File: src/rtl/camera_config_pkg.sv
// Shared types and constants for the camera configuration sequencer.
//   - cfg_op_t      : table entry opcode (WRITE, DELAY, END; code 3 behaves as END)
//   - cfg_state_t   : sequencer FSM states
//   - cfg_entry_t   : entry layout for the default 8-bit register/value widths
//   - cfg_entry()   : packs {op, reg, val} into one table word
//   - CFG_DELAY_UNIT: default clk cycles per delay count (1 ms at 100 MHz)
package camera_config_pkg;

   localparam int unsigned CFG_REG_W      = 8;
   localparam int unsigned CFG_VAL_W      = 8;
   localparam int unsigned CFG_ENTRY_W    = 2 + CFG_REG_W + CFG_VAL_W;
   localparam int unsigned CFG_DELAY_UNIT = 100000;

   typedef enum logic [1:0] {
      CFG_WRITE = 2'd0,
      CFG_DELAY = 2'd1,
      CFG_END   = 2'd2
   } cfg_op_t;

   typedef enum logic [3:0] {
      StIdle,
      StFetch,
      StLatch,
      StDecode,
      StReq,
      StWait,
      StDelay,
      StDone,
      StError
   } cfg_state_t;

   typedef struct packed {
      cfg_op_t                op;
      logic [CFG_REG_W-1:0]   reg_addr;
      logic [CFG_VAL_W-1:0]   val;
   } cfg_entry_t;

   function automatic logic [CFG_ENTRY_W-1:0] cfg_entry(cfg_op_t op,
                                                         logic [CFG_REG_W-1:0] reg_addr,
                                                         logic [CFG_VAL_W-1:0] val);
      cfg_entry_t e;
      e.op       = op;
      e.reg_addr = reg_addr;
      e.val      = val;
      return e;
   endfunction

endpackage

File: src/rtl/camera_config_sequencer_if.sv
// SCCB write-request channel between the config sequencer and the SCCB master.
//   valid/reg_addr/val : request from the sequencer (held stable while valid)
//   ready              : master accepts the request
//   done/nack          : single-cycle completion pulse; nack qualified by done
// Modports: master (sequencer side), slave (SCCB master side).
interface camera_config_sequencer_if #(
   parameter int unsigned REG_W = 8,
   parameter int unsigned VAL_W = 8
);
   logic             valid;
   logic             ready;
   logic [REG_W-1:0] reg_addr;
   logic [VAL_W-1:0] val;
   logic             done;
   logic             nack;

   modport master (output valid, reg_addr, val, input ready, done, nack);
   modport slave  (input valid, reg_addr, val, output ready, done, nack);
endinterface

File: src/rtl/camera_config_sequencer.sv
// Register-initialisation engine for SCCB-configured image sensors. Walks an
// external synchronous entry table {op, reg, val} and issues WRITEs to the SCCB
// master, with programmable DELAYs, NACK retry and an explicit END.
//   clk_i, rst_i        : clock, asynchronous active-high reset
//   start_i             : pulse; (re)starts the walk at entry 0 when not busy
//   rom_addr_o/rom_data_i : table port, data one cycle after address
//   sccb                : write-request channel (master modport)
//   busy_o/done_o/error_o : walk status levels
//   fail_index_o        : failing entry, valid while error_o
// Optional: define CAMERA_CONFIG_STATS_EN to add write_count_o / nack_count_o.
module camera_config_sequencer
   import camera_config_pkg::*;
#(
   parameter int unsigned REG_W       = 8,
   parameter int unsigned VAL_W       = 8,
   parameter int unsigned DEPTH       = 128,
   parameter int unsigned DELAY_UNIT  = CFG_DELAY_UNIT,
   parameter int unsigned MAX_RETRIES = 3,
   localparam int unsigned ADDR_W  = $clog2(DEPTH),
   localparam int unsigned ENTRY_W = 2 + REG_W + VAL_W
) (
   input  logic                      clk_i,
   input  logic                      rst_i,
   input  logic                      start_i,
   output logic [ADDR_W-1:0]         rom_addr_o,
   input  logic [ENTRY_W-1:0]        rom_data_i,
   camera_config_sequencer_if.master sccb,
   output logic                      busy_o,
   output logic                      done_o,
   output logic                      error_o,
   output logic [ADDR_W-1:0]         fail_index_o
`ifdef CAMERA_CONFIG_STATS_EN
   ,
   output logic [15:0]               write_count_o,
   output logic [15:0]               nack_count_o
`endif
);

   // Delay counter must hold (2^VAL_W - 1) * DELAY_UNIT.
   localparam longint unsigned DlyMax = ((64'd1 << VAL_W) - 64'd1) * 64'(DELAY_UNIT);
   localparam int unsigned DlyW = $clog2(DlyMax + 64'd1);
   localparam int unsigned RtyW = (MAX_RETRIES > 0) ? $clog2(MAX_RETRIES + 1) : 1;
   localparam logic [ADDR_W-1:0] LastIdx = ADDR_W'(DEPTH - 1);

   cfg_state_t          state_q, state_d;
   logic [ADDR_W-1:0]   index_q, index_d;
   logic [ADDR_W-1:0]   fail_q, fail_d;
   logic [ENTRY_W-1:0]  entry_q, entry_d;
   logic [RtyW-1:0]     retry_q, retry_d;
   logic [DlyW-1:0]     delay_q, delay_d;
   logic                advance;
   logic                busy;
   logic [1:0]          op_bits;
   logic [VAL_W-1:0]    entry_val;

   assign op_bits   = entry_q[ENTRY_W-1 -: 2];
   assign entry_val = entry_q[VAL_W-1:0];
   assign busy      = !(state_q inside {StIdle, StDone, StError});

   always_comb begin
      state_d = state_q;
      index_d = index_q;
      fail_d  = fail_q;
      entry_d = entry_q;
      retry_d = retry_q;
      delay_d = delay_q;
      advance = 1'b0;

      unique case (state_q)
         StIdle, StDone, StError: begin
            if (start_i) begin
               index_d = '0;
               retry_d = '0;
               delay_d = '0;
               fail_d  = '0;
               state_d = StFetch;
            end
         end
         StFetch: state_d = StLatch;
         StLatch: begin
            entry_d = rom_data_i;
            state_d = StDecode;
         end
         StDecode: begin
            case (op_bits)
               CFG_WRITE: state_d = StReq;
               CFG_DELAY: begin
                  if (entry_val == '0) begin
                     advance = 1'b1;
                  end else begin
                     delay_d = DlyW'(entry_val) * DlyW'(DELAY_UNIT);
                     state_d = StDelay;
                  end
               end
               // END and the reserved code both finish the walk.
               default: state_d = StDone;
            endcase
         end
         StReq: begin
            if (sccb.ready) state_d = StWait;
         end
         StWait: begin
            if (sccb.done) begin
               if (!sccb.nack) begin
                  advance = 1'b1;
               end else if (retry_q < RtyW'(MAX_RETRIES)) begin
                  retry_d = retry_q + RtyW'(1);
                  state_d = StReq;
               end else begin
                  fail_d  = index_q;
                  state_d = StError;
               end
            end
         end
         StDelay: begin
            // Loaded with val*DELAY_UNIT; leaves after exactly that many cycles.
            if (delay_q <= DlyW'(1)) begin
               delay_d = '0;
               advance = 1'b1;
            end else begin
               delay_d = delay_q - DlyW'(1);
            end
         end
         default: state_d = StIdle;
      endcase

      if (advance) begin
         retry_d = '0;
         if (index_q == LastIdx) begin
            state_d = StDone;
         end else begin
            index_d = index_q + ADDR_W'(1);
            state_d = StFetch;
         end
      end
   end

   always_ff @(posedge clk_i or posedge rst_i) begin
      if (rst_i) begin
         state_q <= StIdle;
         index_q <= '0;
         fail_q  <= '0;
         entry_q <= '0;
         retry_q <= '0;
         delay_q <= '0;
      end else begin
         state_q <= state_d;
         index_q <= index_d;
         fail_q  <= fail_d;
         entry_q <= entry_d;
         retry_q <= retry_d;
         delay_q <= delay_d;
      end
   end

   assign rom_addr_o    = index_q;
   assign sccb.valid    = (state_q == StReq);
   assign sccb.reg_addr = entry_q[VAL_W +: REG_W];
   assign sccb.val      = entry_val;
   assign busy_o        = busy;
   assign done_o        = (state_q == StDone);
   assign error_o       = (state_q == StError);
   assign fail_index_o  = fail_q;

`ifdef CAMERA_CONFIG_STATS_EN
   logic [15:0] write_cnt_q, write_cnt_d;
   logic [15:0] nack_cnt_q, nack_cnt_d;

   always_comb begin
      write_cnt_d = write_cnt_q;
      nack_cnt_d  = nack_cnt_q;
      if (!busy && start_i) begin
         write_cnt_d = '0;
         nack_cnt_d  = '0;
      end else if (state_q == StWait && sccb.done) begin
         if (sccb.nack) begin
            if (nack_cnt_q != 16'hFFFF) nack_cnt_d = nack_cnt_q + 16'd1;
         end else begin
            if (write_cnt_q != 16'hFFFF) write_cnt_d = write_cnt_q + 16'd1;
         end
      end
   end

   always_ff @(posedge clk_i or posedge rst_i) begin
      if (rst_i) begin
         write_cnt_q <= '0;
         nack_cnt_q  <= '0;
      end else begin
         write_cnt_q <= write_cnt_d;
         nack_cnt_q  <= nack_cnt_d;
      end
   end

   assign write_count_o = write_cnt_q;
   assign nack_count_o  = nack_cnt_q;
`endif

endmodule

File: src/flat_wrapper.sv
// flat-port wrapper written by rule: the top's interface ports become plain ports
module camera_config_sequencer_flat import camera_config_pkg::*;
#(
   parameter int unsigned REG_W       = 8,
   parameter int unsigned VAL_W       = 8,
   parameter int unsigned DEPTH       = 128,
   parameter int unsigned DELAY_UNIT  = CFG_DELAY_UNIT,
   parameter int unsigned MAX_RETRIES = 3,
   localparam int unsigned ADDR_W  = $clog2(DEPTH),
   localparam int unsigned ENTRY_W = 2 + REG_W + VAL_W
)
  (clk_i, rst_i, start_i, rom_addr_o, rom_data_i, busy_o, done_o, error_o, fail_index_o, sccb_valid, sccb_reg_addr, sccb_val, sccb_ready, sccb_done, sccb_nack);
  camera_config_sequencer_if #(.REG_W(REG_W), .VAL_W(VAL_W)) sccb_i ();
  input  logic clk_i;
  input  logic rst_i;
  input  logic start_i;
  output logic [ADDR_W-1:0] rom_addr_o;
  input  logic [ENTRY_W-1:0] rom_data_i;
  output logic busy_o;
  output logic done_o;
  output logic error_o;
  output logic [ADDR_W-1:0] fail_index_o;
  output wire logic [$bits(sccb_i.valid)-1:0] sccb_valid;
  output wire logic [$bits(sccb_i.reg_addr)-1:0] sccb_reg_addr;
  output wire logic [$bits(sccb_i.val)-1:0] sccb_val;
  input wire logic [$bits(sccb_i.ready)-1:0] sccb_ready;
  input wire logic [$bits(sccb_i.done)-1:0] sccb_done;
  input wire logic [$bits(sccb_i.nack)-1:0] sccb_nack;
  assign sccb_valid = sccb_i.valid;
  assign sccb_reg_addr = sccb_i.reg_addr;
  assign sccb_val = sccb_i.val;
  assign sccb_i.ready = sccb_ready;
  assign sccb_i.done = sccb_done;
  assign sccb_i.nack = sccb_nack;
  camera_config_sequencer #(.REG_W(REG_W), .VAL_W(VAL_W), .DEPTH(DEPTH), .DELAY_UNIT(DELAY_UNIT), .MAX_RETRIES(MAX_RETRIES)) u_core (.clk_i(clk_i), .rst_i(rst_i), .start_i(start_i), .rom_addr_o(rom_addr_o), .rom_data_i(rom_data_i), .sccb(sccb_i), .busy_o(busy_o), .done_o(done_o), .error_o(error_o), .fail_index_o(fail_index_o));
endmodule
File: config.mk
export PLATFORM = asap7
export DESIGN_NAME = camera_config_sequencer_flat
export DESIGN_NICKNAME = d
export VERILOG_FILES = /design/src/rtl/camera_config_pkg.sv /design/src/rtl/camera_config_sequencer_if.sv /design/src/rtl/camera_config_sequencer.sv /design/src/flat_wrapper.sv
export SDC_FILE = /design/constraint.sdc
export NUM_CORES = 1
export LEC_CHECK = 0
export BUFFER_PORTS_ARGS = -buffer_cell BUFx2_ASAP7_75t_R
export CORE_MARGIN = 1.2
export CORE_UTILIZATION = 47
export CORNER = BC
export CTS_BUF_LIST = BUFx8_ASAP7_75t_R
export CTS_CLUSTER_SIZE = 40
export DETAILED_ROUTE_END_ITERATION = 8
export PLACE_DENSITY = 0.67
export REMOVE_ABC_BUFFERS = 1
export SLEW_MARGIN = 40
export SYNTH_ARGS = -nofsm -noshare
export SYNTH_HDL_FRONTEND = slang
export SYNTH_SLANG_ARGS = --single-unit
File: constraint.sdc
# times in ps, capacitances in fF
create_clock -name clk_i -period 1090 [get_ports clk_i]
set_input_delay 54.5 -clock clk_i [delete_from_list [all_inputs] [get_ports clk_i]]
set_output_delay 54.5 -clock clk_i [all_outputs]
set_load 10 [all_outputs]
==> results.md, run 1 <==
- Worst Setup Path Type: reg -> reg
- Die Footprint: 258.7 um^2
- Number of buffers inserted by post-CTS setup repair: 0
- Die height: 16.09 um
- Arrival time of the worst setup path: roughly 570 ps
- Final period utilization: between 50 and 60%
- Area Overhead vs Synth: 8.662%
- Crit path capture type: register
- Routed via count: between 6000 and 7000
- Leading cell types by total area after synthesis: DFFASRHQNx1 27%, XNOR2x2 5.6%, OA21x2 5.4%
- Number of violations of the max-capacitance limit: 0
- Worst Path Max Fanout: 28
- Sequential-to-total area share from yosys stat: between 20% and 30%
- Register bit total from synthesis: 63
- Post-route DRC: 0
- Cell with the most instances after synthesis: INVx1
- Final min period: 548.2 ps
- Worst reg2reg path depth: 13
- Startpoint kind of the worst setup timing path: register
- GRT overflow: 0
- Total iterations of the first detailed-routing run: 4
- Ranking of synthesized cells by instance count: 68 x INVx1, 63 x DFFASRHQNx1, 54 x AO21x1, 54 x NAND2x1, 47 x OA21x2
- CTS root buf: BUFx8
- H-tree depth: 3
- Sinks on the clock net: 63
- Register-to-register path setup slack: approximately 540 ps
- Number of nets in the finished design: 812
- Worst Clk Skew: 3.528 ps
- Combined area of all synthesized cells: between 80 and 90 um^2
- Cell with the most instances on the worst path: FAx1
- Buffering stage count on the worst path with inverters included: 3
- Max incr delay on CP: roughly 120 ps
- Initial Utilization: between 40% and 50%
- DR WL/cell: about 2.0 um
- Synth cell types: 50
- Layout cell share with drive strength beyond 1: 31.67%
- Cell area after layout: about 96 um^2
- Boundary Pins: 58
- Area after DPL: 93.52 um^2
- Post-cts gate resize count: 0
- Number of setup violations in the final report: 0
- Crit-path cells: FAx1, INVx1, FAx1, FAx1, INVx1, FAx1, INVx1, AND3x1, AO221x1, AO22x1, AO21x1, AO21x1, OA21x2
- M4 track demand over resource: 1.666%
- DRT iter0 DRCs: ~170
- Tightest Pin Transition: between 150 and 200 ps
- Count of port buffers added during placement: 57
- Routability Congestion: about 0.54
- Number of fill cells: 990
- Endpoint of the most critical setup path: u_core.delay_q[18]
- Number of buffers added by the clock tree synthesis step: 9
- TritonCTS clock tree: done
- Beginning of the worst register-to-register path: u_core.entry_q[2]
- Area of the core: 183.7 um^2
- Reg-to-reg endpoint: u_core.delay_q[18]
- First-pass GRT wire length: between 2000 and 3000 um
- Busiest layer in global routing: M2
- Number of global-route vias before repair: slightly below 6000
- Cell count after synthesis: about 700
- Endpoints failing hold: 0
- Top-area cell type share of the netlist area: between 20% and 30%
- Tightest slew margin relative to the limit: a little over two fifths
- Worst Setup SP: u_core.entry_q[2]
- Worst skew pair latency: 42 ps
- Number of buffers inserted by hold repair at cts: 0
- Per-cell via count in the routed design: approximately 7.3
- Antenna diode count: 0
- M2 routing resource usage after global routing: around a fifth
- Antenna-violating nets left: 0
- Global-route total usage across every layer: under 10%
- Run status: finished clean
- Total half-perimeter wirelength after legalization and detailed placement: roughly 1300 um
- Cell family with most CP delay: adder cells
- Number of logic stages on the critical path including buffering: 13
- GR Util M3: ~17%
- Data required, critical path: 1116 ps
- Async set-reset flop share out of synthesis: 100.0%
- Fin Setup TNS: 0 ps
- Synth area leader: DFFASRHQNx1
- Leading register cell type out of synthesis: DFFASRHQNx1
- Number of buffers on the longest clock path: 2
- Synthesized area divided by synthesized cell count: approximately 0.13 um^2
- Setup repair after global routing missed its margin: false
- Min-Delay Path Class: in -> async
- Clk pin slew, worst setup/hold paths: ~13 ps
- Wire length after detailed routing: between 1500 and 2000 um
- Pin count of the biggest net entering global routing: 37
- Number of warnings reported in the yosys synthesis log: 1
- Peak Freq: 1824 MHz
- Pins over their slew limit: 0
- Slowest stage cell, crit path: FAx1
- Std cell rows: 50
- Overall die width: ~16 um
-- worst min path at each step --
stage / from / to / slack [ps] / cells past startpoint
final: rst_i / u_core.entry_q[9] / 24 / 2
after floorplan: u_core.fail_index_o[3] / u_core.fail_index_o[3] / 37 / 1
after CTS: rst_i / u_core.entry_q[12] / 26 / 2
after global routing: rst_i / u_core.entry_q[12] / 24 / 2
after detailed placement: u_core.fail_index_o[2] / u_core.fail_index_o[2] / 38 / 1
after global placement: u_core.fail_index_o[0] / u_core.fail_index_o[0] / 38 / 1
-- worst register-to-register path: cells and delay by family (launching register included) --
kind                       cells  stage delay, ps
buffers and inverters          3              47
and+or+nand+nor                1              18
adders and majority gates      4             266
DFF                            1             112
AOI/OAI and AO/OA              5              89
-- layer usage --
layer	share of wire (%)	wire [um]	vias up
M7	0	0	-
M6	0	0	0
M5	2.4	42	0
M3	51	879	347
M1	-	-	2489
M4	7.9	137	41
M2	39	672	3607
-- state kept, by name, indices dropped and copies added (netlist names) --
name and flops:
u_core.delay_q 25, u_core.entry_q 18, u_core.retry_q 2, u_core.rom_addr_o 7, u_core.fail_index_o 7, u_core.state_q 4
-- area by class of cell --
| cell class | instances | area, um^2 | area share (%) |
|---|---|---|---|
| multi-input cells | 508 | 55.75 | 58.28 |
| tie cells | 63 | 2.756 | 2.881 |
| clock inverters | 7 | 0.5686 | 0.5944 |
| flip-flops and latches | 63 | 23.88 | 24.97 |
| clock buffers | 9 | 1.575 | 1.646 |
| inverters | 74 | 3.412 | 3.567 |
| well taps | 100 | 2.916 | 3.048 |
| repair buffers | 59 | 4.797 | 5.014 |
-- placed cells by master (no fill, tap or decap), types with 3 or more instances in the layout --
| cell type | count |
|---|---|
| AO22x1 | 6 |
| TIEHIx1 | 63 |
| FAx1 | 10 |
| OR4x1 | 15 |
| BUFx2 | 57 |
| INVx1 | 67 |
| AO32x1 | 10 |
| AO21x1 | 54 |
| AOI21x1 | 13 |
| NAND2x1 | 54 |
| XNOR2x2 | 31 |
| NOR2x1 | 42 |
| OA21x2 | 47 |
| AOI22x1 | 3 |
| AND2x2 | 27 |
| DFFASRHQNx1 | 63 |
| AND4x1 | 24 |
| NAND3x1 | 3 |
| AO31x2 | 3 |
| MAJx2 | 6 |
| BUFx8 | 9 |
| AOI211x1 | 4 |
| AO221x1 | 9 |
| OA211x2 | 8 |
| INVx2 | 7 |
| OR2x2 | 18 |
| AND5x1 | 5 |
| OR5x1 | 3 |
| OA31x2 | 6 |
| OR3x1 | 28 |
| XNOR2x1 | 4 |
| XOR2x2 | 10 |
| OAI21x1 | 19 |
| AND3x1 | 32 |
-- kinds of logic (layout without fill, tap and decap cells) --
group / after synthesis / count (layout) / synth area share [%]
buffers and inverters: 131 / 149 / 9.506
AO/OA/AOI/OAI: 190 / 190 / 24.91
XOR/XNOR: 46 / 46 / 8.463
AND/OR/NAND/NOR: 256 / 256 / 26.73
flip-flops: 63 / 63 / 27.13
adder cells (fa/ha/maj): 16 / 16 / 3.213
other: 1 / 63 / 0.04969
-- metrics by stage --
step / hold slack, ps / util (%) / setup slack (ps) / instances
3_5_place_dp: 38.19 / 50.90 / 545.1 / 867
3_3_place_gp: 37.86 / 50.55 / 556.4 / 865
5_1_grt: 23.82 / 52.07 / 516.1 / 883
4_1_cts: 25.64 / 52.07 / 543.6 / 883
2_1_floorplan: 36.88 / - / 586.7 / 708
6_report: 24.17 / 52.07 / 541.8 / 883
Power of run 1 is not shown: default switching activity piles up to over one toggle a cycle in this logic, so the estimate is an artifact.
==> inputs of run 2 (changes only) <==
--- a/config.mk
+++ b/config.mk
@@ -5,6 +5,7 @@
 export SDC_FILE = /design/constraint.sdc
 export NUM_CORES = 1
 export LEC_CHECK = 0
+export ABC_AREA = 1
 export BUFFER_PORTS_ARGS = -buffer_cell BUFx2_ASAP7_75t_R
 export CORE_MARGIN = 1.2
 export CORE_UTILIZATION = 47
==> constraint.sdc (replaced) <==
# times in ps, capacitances in fF
create_clock -name clk_i -period 520 [get_ports clk_i]
set_input_delay 26 -clock clk_i [delete_from_list [all_inputs] [get_ports clk_i]]
set_output_delay 26 -clock clk_i [all_outputs]
set_load 10 [all_outputs]
==> results.md, run 2 <==
- Worst Setup Path Type: reg -> reg
- Antenna diode count: 0
- Number of violations of the max-capacitance limit: 0
- Sequential-to-total area share from yosys stat: between 20% and 30%
- GRT overflow: 0
- First-pass GRT wire length: between 2000 and 3000 um
- Overall die width: 15.97 um
- Buffering stage count on the worst path with inverters included: 3
- Area of the core: around 180 um^2
- Min-Delay Path Class: in -> async
- Setup repair after global routing missed its margin: false
- Tightest Pin Transition: approximately 140 ps
- Post-cts gate resize count: 0
- Sinks on the clock net: 63
- Tightest slew margin relative to the limit: 57.18%
- Cell with the most instances after synthesis: INVx1
- Number of warnings reported in the yosys synthesis log: 1
- H-tree depth: 3
- Clk pin slew, worst setup/hold paths: between 10 and 15 ps
- Combined area of all synthesized cells: about 87 um^2
- Crit path capture type: register
- Pins over their slew limit: 0
- Endpoints failing hold: 0
- Top-area cell type share of the netlist area: 27.59%
- Final period utilization: 87.30%
- Layout cell share with drive strength beyond 1: roughly a quarter
- Synth cell types: 37
- TritonCTS clock tree: done
- Pin count of the biggest net entering global routing: 26
- Global-route total usage across every layer: 8.040%
- Worst skew pair latency: approximately 40 ps
- Fin Setup TNS: 0 ps
- Total routed wire length on the M2 layer: around 670 um
- Peak Freq: roughly 2200 MHz
- Registers with the highest flip-flop counts: u_core.delay_q: 25 flops, u_core.entry_q: 18 flops
- Total iterations of the first detailed-routing run: 4
- Most flop-heavy register: u_core.delay_q
- Total half-perimeter wirelength after legalization and detailed placement: 1378 um
- Routed via count: between 6000 and 7000
- Slowest stage cell, crit path: FAx1
- DR WL/cell: 1.853 um
- DRT iter0 DRCs: 148
- Number of global-route vias before repair: 5799
- Number of nets in the finished design: between 800 and 900
- Cell family with most CP delay: adder cells
- Max FFs per register: 25
- Async set-reset flop share out of synthesis: 100.0%
- Routed M3 length: between 800 and 900 um
- Std cell rows: 49
- Arrival time of the worst setup path: roughly 480 ps
- Leading register cell type out of synthesis: DFFASRHQNx1
- Initial Utilization: between 40% and 50%
- Number of buffers inserted by post-CTS setup repair: 0
- CTS root buf: BUFx8
- Routability Congestion: 0.5805
- Die Footprint: between 200 and 300 um^2
- M4 WL post-DR: about 140 um
- Most frequent standard cell in the layout excluding fill and tap cells: INVx1
- Number of buffers on the longest clock path: 2
- Leading cell types by total area after synthesis: DFFASRHQNx1 28%, OAI21x1 8.6%, XOR2x2 7.0%
- Worst Path Max Fanout: 9
- Count of port buffers added during placement: between 50 and 60
- Post-route DRC: 0
- Data required, critical path: 546 ps
- Register bit total from synthesis: 63
- Number of buffers added by the clock tree synthesis step: 9
- Final min period: between 400 and 500 ps
- Per-cell via count in the routed design: ~6.8
- Wire length after detailed routing: 1671 um
- Startpoint kind of the worst setup timing path: register
- Number of setup violations in the final report: 0
- Worst Clk Skew: 2.764 ps
- Cell with the most instances on the worst path: FAx1
- Boundary Pins: 58
- Synth area leader: DFFASRHQNx1
- Crit-path cells: FAx1, INVx1, FAx1, FAx1, INVx1, FAx1, INVx1, NAND3x1, OAI21x1, AND2x2, OAI21x1, NAND2x1, AOI21x1
- Antenna-violating nets left: 0
- Most frequent cells in the layout: 91 x INVx1, 64 x OAI21x1, 63 x NOR2x1, 63 x DFFASRHQNx1, 63 x TIEHIx1
- Synthesized area divided by synthesized cell count: ~0.12 um^2
- Ranking of synthesized cells by instance count: 91 x INVx1, 64 x OAI21x1, 63 x DFFASRHQNx1, 63 x NOR2x1, 56 x AO21x1
- Run status: finished clean
- Area Overhead vs Synth: 10.75%
- Die height: roughly 16 um
- Cell count after synthesis: 705
- Max incr delay on CP: about 76 ps
==> run 2: worst paths after layout <==
check	from	to	slack, ps	depth (start not counted)
max	u_core.entry_q[6]	u_core.delay_q[18]	66	13
min	rst_i	u_core.fail_index_o[1]	6	3
max reg2reg	u_core.entry_q[6]	u_core.delay_q[18]	66	13
min reg2reg	u_core.delay_q[8]	u_core.delay_q[8]	43	1
max in group asynchronous	rst_i	u_core.fail_index_o[4]	447	5
min in group clk_i	rom_data_i[10]	u_core.entry_q[10]	7	3
==> run 2: cell families (layout without fill, tap and decap cells) <==
logic type	Yosys count	after routing	synth area share [%]
simple gates	230	230	24.73
other cells	1	63	0.05053
buf+inv	139	176	8.994
flops	63	63	27.59
xor+xnor	48	48	8.910
compound gates	213	213	27.22
fa+ha+maj	11	11	2.510
==> run 2: metrics by stage <==
stage                     util (%)  setup slack, ps  hold WS, ps  area, um^2  std cells
final                        53.67            66.06        6.463       95.86        902
after global routing         53.67            44.69        5.710       95.86        902
after CTS                    53.67            65.75        5.348       95.86        902
after detailed placement     52.44            68.50        35.12       93.66        884
after global placement       52.03            78.94        41.16       92.93        881
after floorplan                  -            94.75        28.92       85.91        726
==> run 2: timing repair <==
action | 4_1_cts | 5_1_grt
setup endpoints to repair | 0 | 0
hold buffers | 2 | 0
hold endpoints to repair | 10 | 0
==> run 2: worst register-to-register path, stage by stage (launching register included) <==
cell         delay, ps
DFFASRHQNx1         75
FAx1                77
INVx1               15
FAx1                72
FAx1                66
INVx1               17
FAx1                19
INVx1               14
NAND3x1             19
OAI21x1             17
AND2x2              22
OAI21x1             10
NAND2x1              9
AOI21x1              9
==> run 2: final cells by class <==
| type | count | area, um^2 |
|---|---|---|
| Clock inverter | 7 | 0.4811 |
| Inverter | 98 | 4.432 |
| Sequential cell | 63 | 23.88 |
| Clock buffer | 9 | 1.575 |
| Multi-Input combinational cell | 502 | 54.85 |
| Timing Repair Buffer | 62 | 5.030 |
| Tie cell | 63 | 2.756 |
| Tap cell | 98 | 2.858 |
| Fill cell | 942 | 82.74 |
==> run 2: per-layer routing <==
layer / up-vias / GRT usage (%) / share of wire, %
M4: 26 / 2.049 / 8.3
M7: - / 0 / 0
M6: 0 / 0 / 0
M2: 3417 / 18.91 / 40
M3: 293 / 16.33 / 50
M1: 2407 / - / -
M5: 0 / 1.675 / 1.6
Power of run 2 is left out for the same reason.
==> inputs of run 3 (changes only) <==
--- a/config.mk
+++ b/config.mk
@@ -7,13 +7,15 @@
 export LEC_CHECK = 0
 export ABC_AREA = 1
 export BUFFER_PORTS_ARGS = -buffer_cell BUFx2_ASAP7_75t_R
+export CELL_PAD_IN_SITES_DETAIL_PLACEMENT = 0
+export CELL_PAD_IN_SITES_GLOBAL_PLACEMENT = 2
 export CORE_MARGIN = 1.2
-export CORE_UTILIZATION = 47
+export CORE_UTILIZATION = 40
 export CORNER = BC
 export CTS_BUF_LIST = BUFx8_ASAP7_75t_R
 export CTS_CLUSTER_SIZE = 40
 export DETAILED_ROUTE_END_ITERATION = 8
-export PLACE_DENSITY = 0.67
+export PLACE_DENSITY_LB_ADDON = 0.1
 export REMOVE_ABC_BUFFERS = 1
 export SLEW_MARGIN = 40
 export SYNTH_ARGS = -nofsm -noshare
==> results.md, run 3 (synthesis gave the netlist of run 2 again) <==
- Final period utilization: between 80% and 90%
- Number of buffers on the longest clock path: 2
- Most frequent cells in the layout: 90 x INVx1, 64 x OAI21x1, 63 x NOR2x1, 63 x DFFASRHQNx1, 63 x TIEHIx1
- Number of fill cells: 1142
- Number of setup violations in the final report: 0
- Final min period: 448.9 ps
- Overall die width: 17.11 um
- Most frequent standard cell in the layout excluding fill and tap cells: INVx1
- Die height: approximately 17 um
- Post-route DRC: 0
- Post-cts gate resize count: 0
- Layout cell share with drive strength beyond 1: about a quarter
- Global-route total usage across every layer: between 7 and 8%
- Sinks on the clock net: 63
- Count of port buffers added during placement: 57
- Total half-perimeter wirelength after legalization and detailed placement: approximately 1400 um
- Tightest Pin Transition: approximately 130 ps
- Per-cell via count in the routed design: roughly 6.8
- Number of global-route vias before repair: roughly 6000
- Clk pin slew, worst setup/hold paths: 13 ps
- Area Overhead vs Synth: 10.90%
- Beginning of the worst register-to-register path: u_core.entry_q[2]
- Number of buffers added by the clock tree synthesis step: 9
- DRT iter0 DRCs: 183
- Max FFs per register: 25
- Boundary Pins: just under 60
- Worst reg2reg path depth: 13
- Endpoints failing hold: 0
- Antenna-violating nets left: 0
- Die Footprint: about 290 um^2
- Data required, critical path: around 550 ps
- Registers with the highest flip-flop counts: u_core.delay_q: 25 flops, u_core.entry_q: 18 flops
- Worst skew pair latency: 41 ps
- First-pass GRT wire length: 2981 um
- Routability Congestion: approximately 0.55
- Register-to-register path setup slack: ~71 ps
- Std cell rows: 53
- Arrival time of the worst setup path: around 480 ps
- Initial Utilization: 41.34%
- Number of logic stages on the critical path including buffering: 13
- Slowest stage cell, crit path: DFFASRHQNx1
- Startpoint kind of the worst setup timing path: register
- Cell family with most CP delay: adder cells
- Min-Delay Path Class: in -> reg
- TritonCTS clock tree: done
- Crit path capture type: register
- Worst Setup Path Type: reg -> reg
- Number of violations of the max-capacitance limit: 0
- Endpoint of the most critical setup path: u_core.delay_q[18]
- Area of the core: between 200 and 250 um^2
- GRT overflow: 0
- Final standard cell count with taps included and fillers excluded: approximately 910
- Cell with the most instances on the worst path: FAx1
- Buffering stage count on the worst path with inverters included: 3
- DR WL/cell: between 1.5 and 2 um
- Worst Setup SP: u_core.entry_q[2]
- Tightest slew margin relative to the limit: around three fifths
- CTS root buf: BUFx8
- Total placed cells including tap cells: a little under 900
- Setup repair after global routing missed its margin: false
- H-tree depth: 3
- Run status: finished clean
- Pin count of the biggest net entering global routing: 64
- Peak Freq: 2228 MHz
- Number of nets in the finished design: ~830
- Pins over their slew limit: 0
- Routed via count: around 6000
- Worst Path Max Fanout: 10
- Multi-input gate area in the final layout: around 55 um^2
- Most flop-heavy register: u_core.delay_q
- Worst Clk Skew: between 2 and 3 ps
- Fin Setup TNS: 0 ps
- Crit-path cells: FAx1, INVx1, FAx1, FAx1, INVx1, FAx1, INVx1, NAND3x1, OAI21x1, AND2x2, OAI21x1, NAND2x1, AOI21x1
- Wire length after detailed routing: approximately 1800 um
- Reg-to-reg endpoint: u_core.delay_q[18]
- Max incr delay on CP: about 76 ps
- Antenna diode count: 0
- Register cell area after layout: ~24 um^2
- Total iterations of the first detailed-routing run: 3
[run 3: cell count changes in the layout (fill, tap and decap cells not counted)]
cell,previous run,this run
INVx5,1,3
BUFx3,0,1
BUFx8,9,10
INVx2,10,8
INVx1,91,90
BUFx10,2,0
[run 3: per-layer routing]
layer  global-route usage, %  wire length [um]  share of wire (%)  vias up
M6                         0                 0                  0        0
M5                     1.686                34                1.9        0
M4                     1.876               102                5.7       32
M1                         -                 -                  -     2407
M7                         0                 0                  0        -
M2                     18.87               792                 44     3491
M3                     14.91               869                 48      218
[run 3: layout make-up]
cell class                      instances  area share [%]
Multi-Input combinational cell        502           57.14
Tap cell                              106           3.220
Tie cell                               63           2.871
Inverter                               98           4.632
Timing Repair Buffer                   61           4.906
Sequential cell                        63           24.88
Clock inverter                          6          0.5316
Clock buffer                           10           1.823
[run 3: worst register-to-register path, delay by kind of cell, from the launching register on]
kind	cells	stage delay, ps
adders and majority gates	4	230
and+or+nand+nor	3	49
AOI/OAI and AO/OA	3	35
buffers and inverters	3	46
DFF	1	76
[run 3: how the worst min path moves through the flow]
stage / from / endpoint / slack, ps / depth (start not counted)
2_1_floorplan: rom_data_i[16] / u_core.entry_q[16] / 29 / 1
3_3_place_gp: rom_data_i[16] / u_core.entry_q[16] / 41 / 2
3_5_place_dp: rom_data_i[16] / u_core.entry_q[16] / 41 / 2
4_1_cts: rom_data_i[9] / u_core.entry_q[9] / 4 / 3
5_1_grt: rom_data_i[13] / u_core.entry_q[13] / 5 / 3
6_report: rom_data_i[11] / u_core.entry_q[11] / 6 / 3
[run 3: through the flow]
step	hold slack [ps]	cell area (um^2)	util (%)	worst slack, ps
after floorplan	28.92	85.91	-	94.75
after global placement	40.99	93.25	44.53	80.69
after detailed placement	41.10	93.27	44.54	71.18
after CTS	4.466	95.60	45.65	68.57
after global routing	4.544	95.99	45.84	48.42
final	5.727	95.99	45.84	71.10
[run 3: repair_timing]
action	4_1_cts	5_1_grt
hold buffers	1	1
endpoints found under the hold margin	1	5
setup buffers	0	0
Power of run 3 is left out for the same reason.
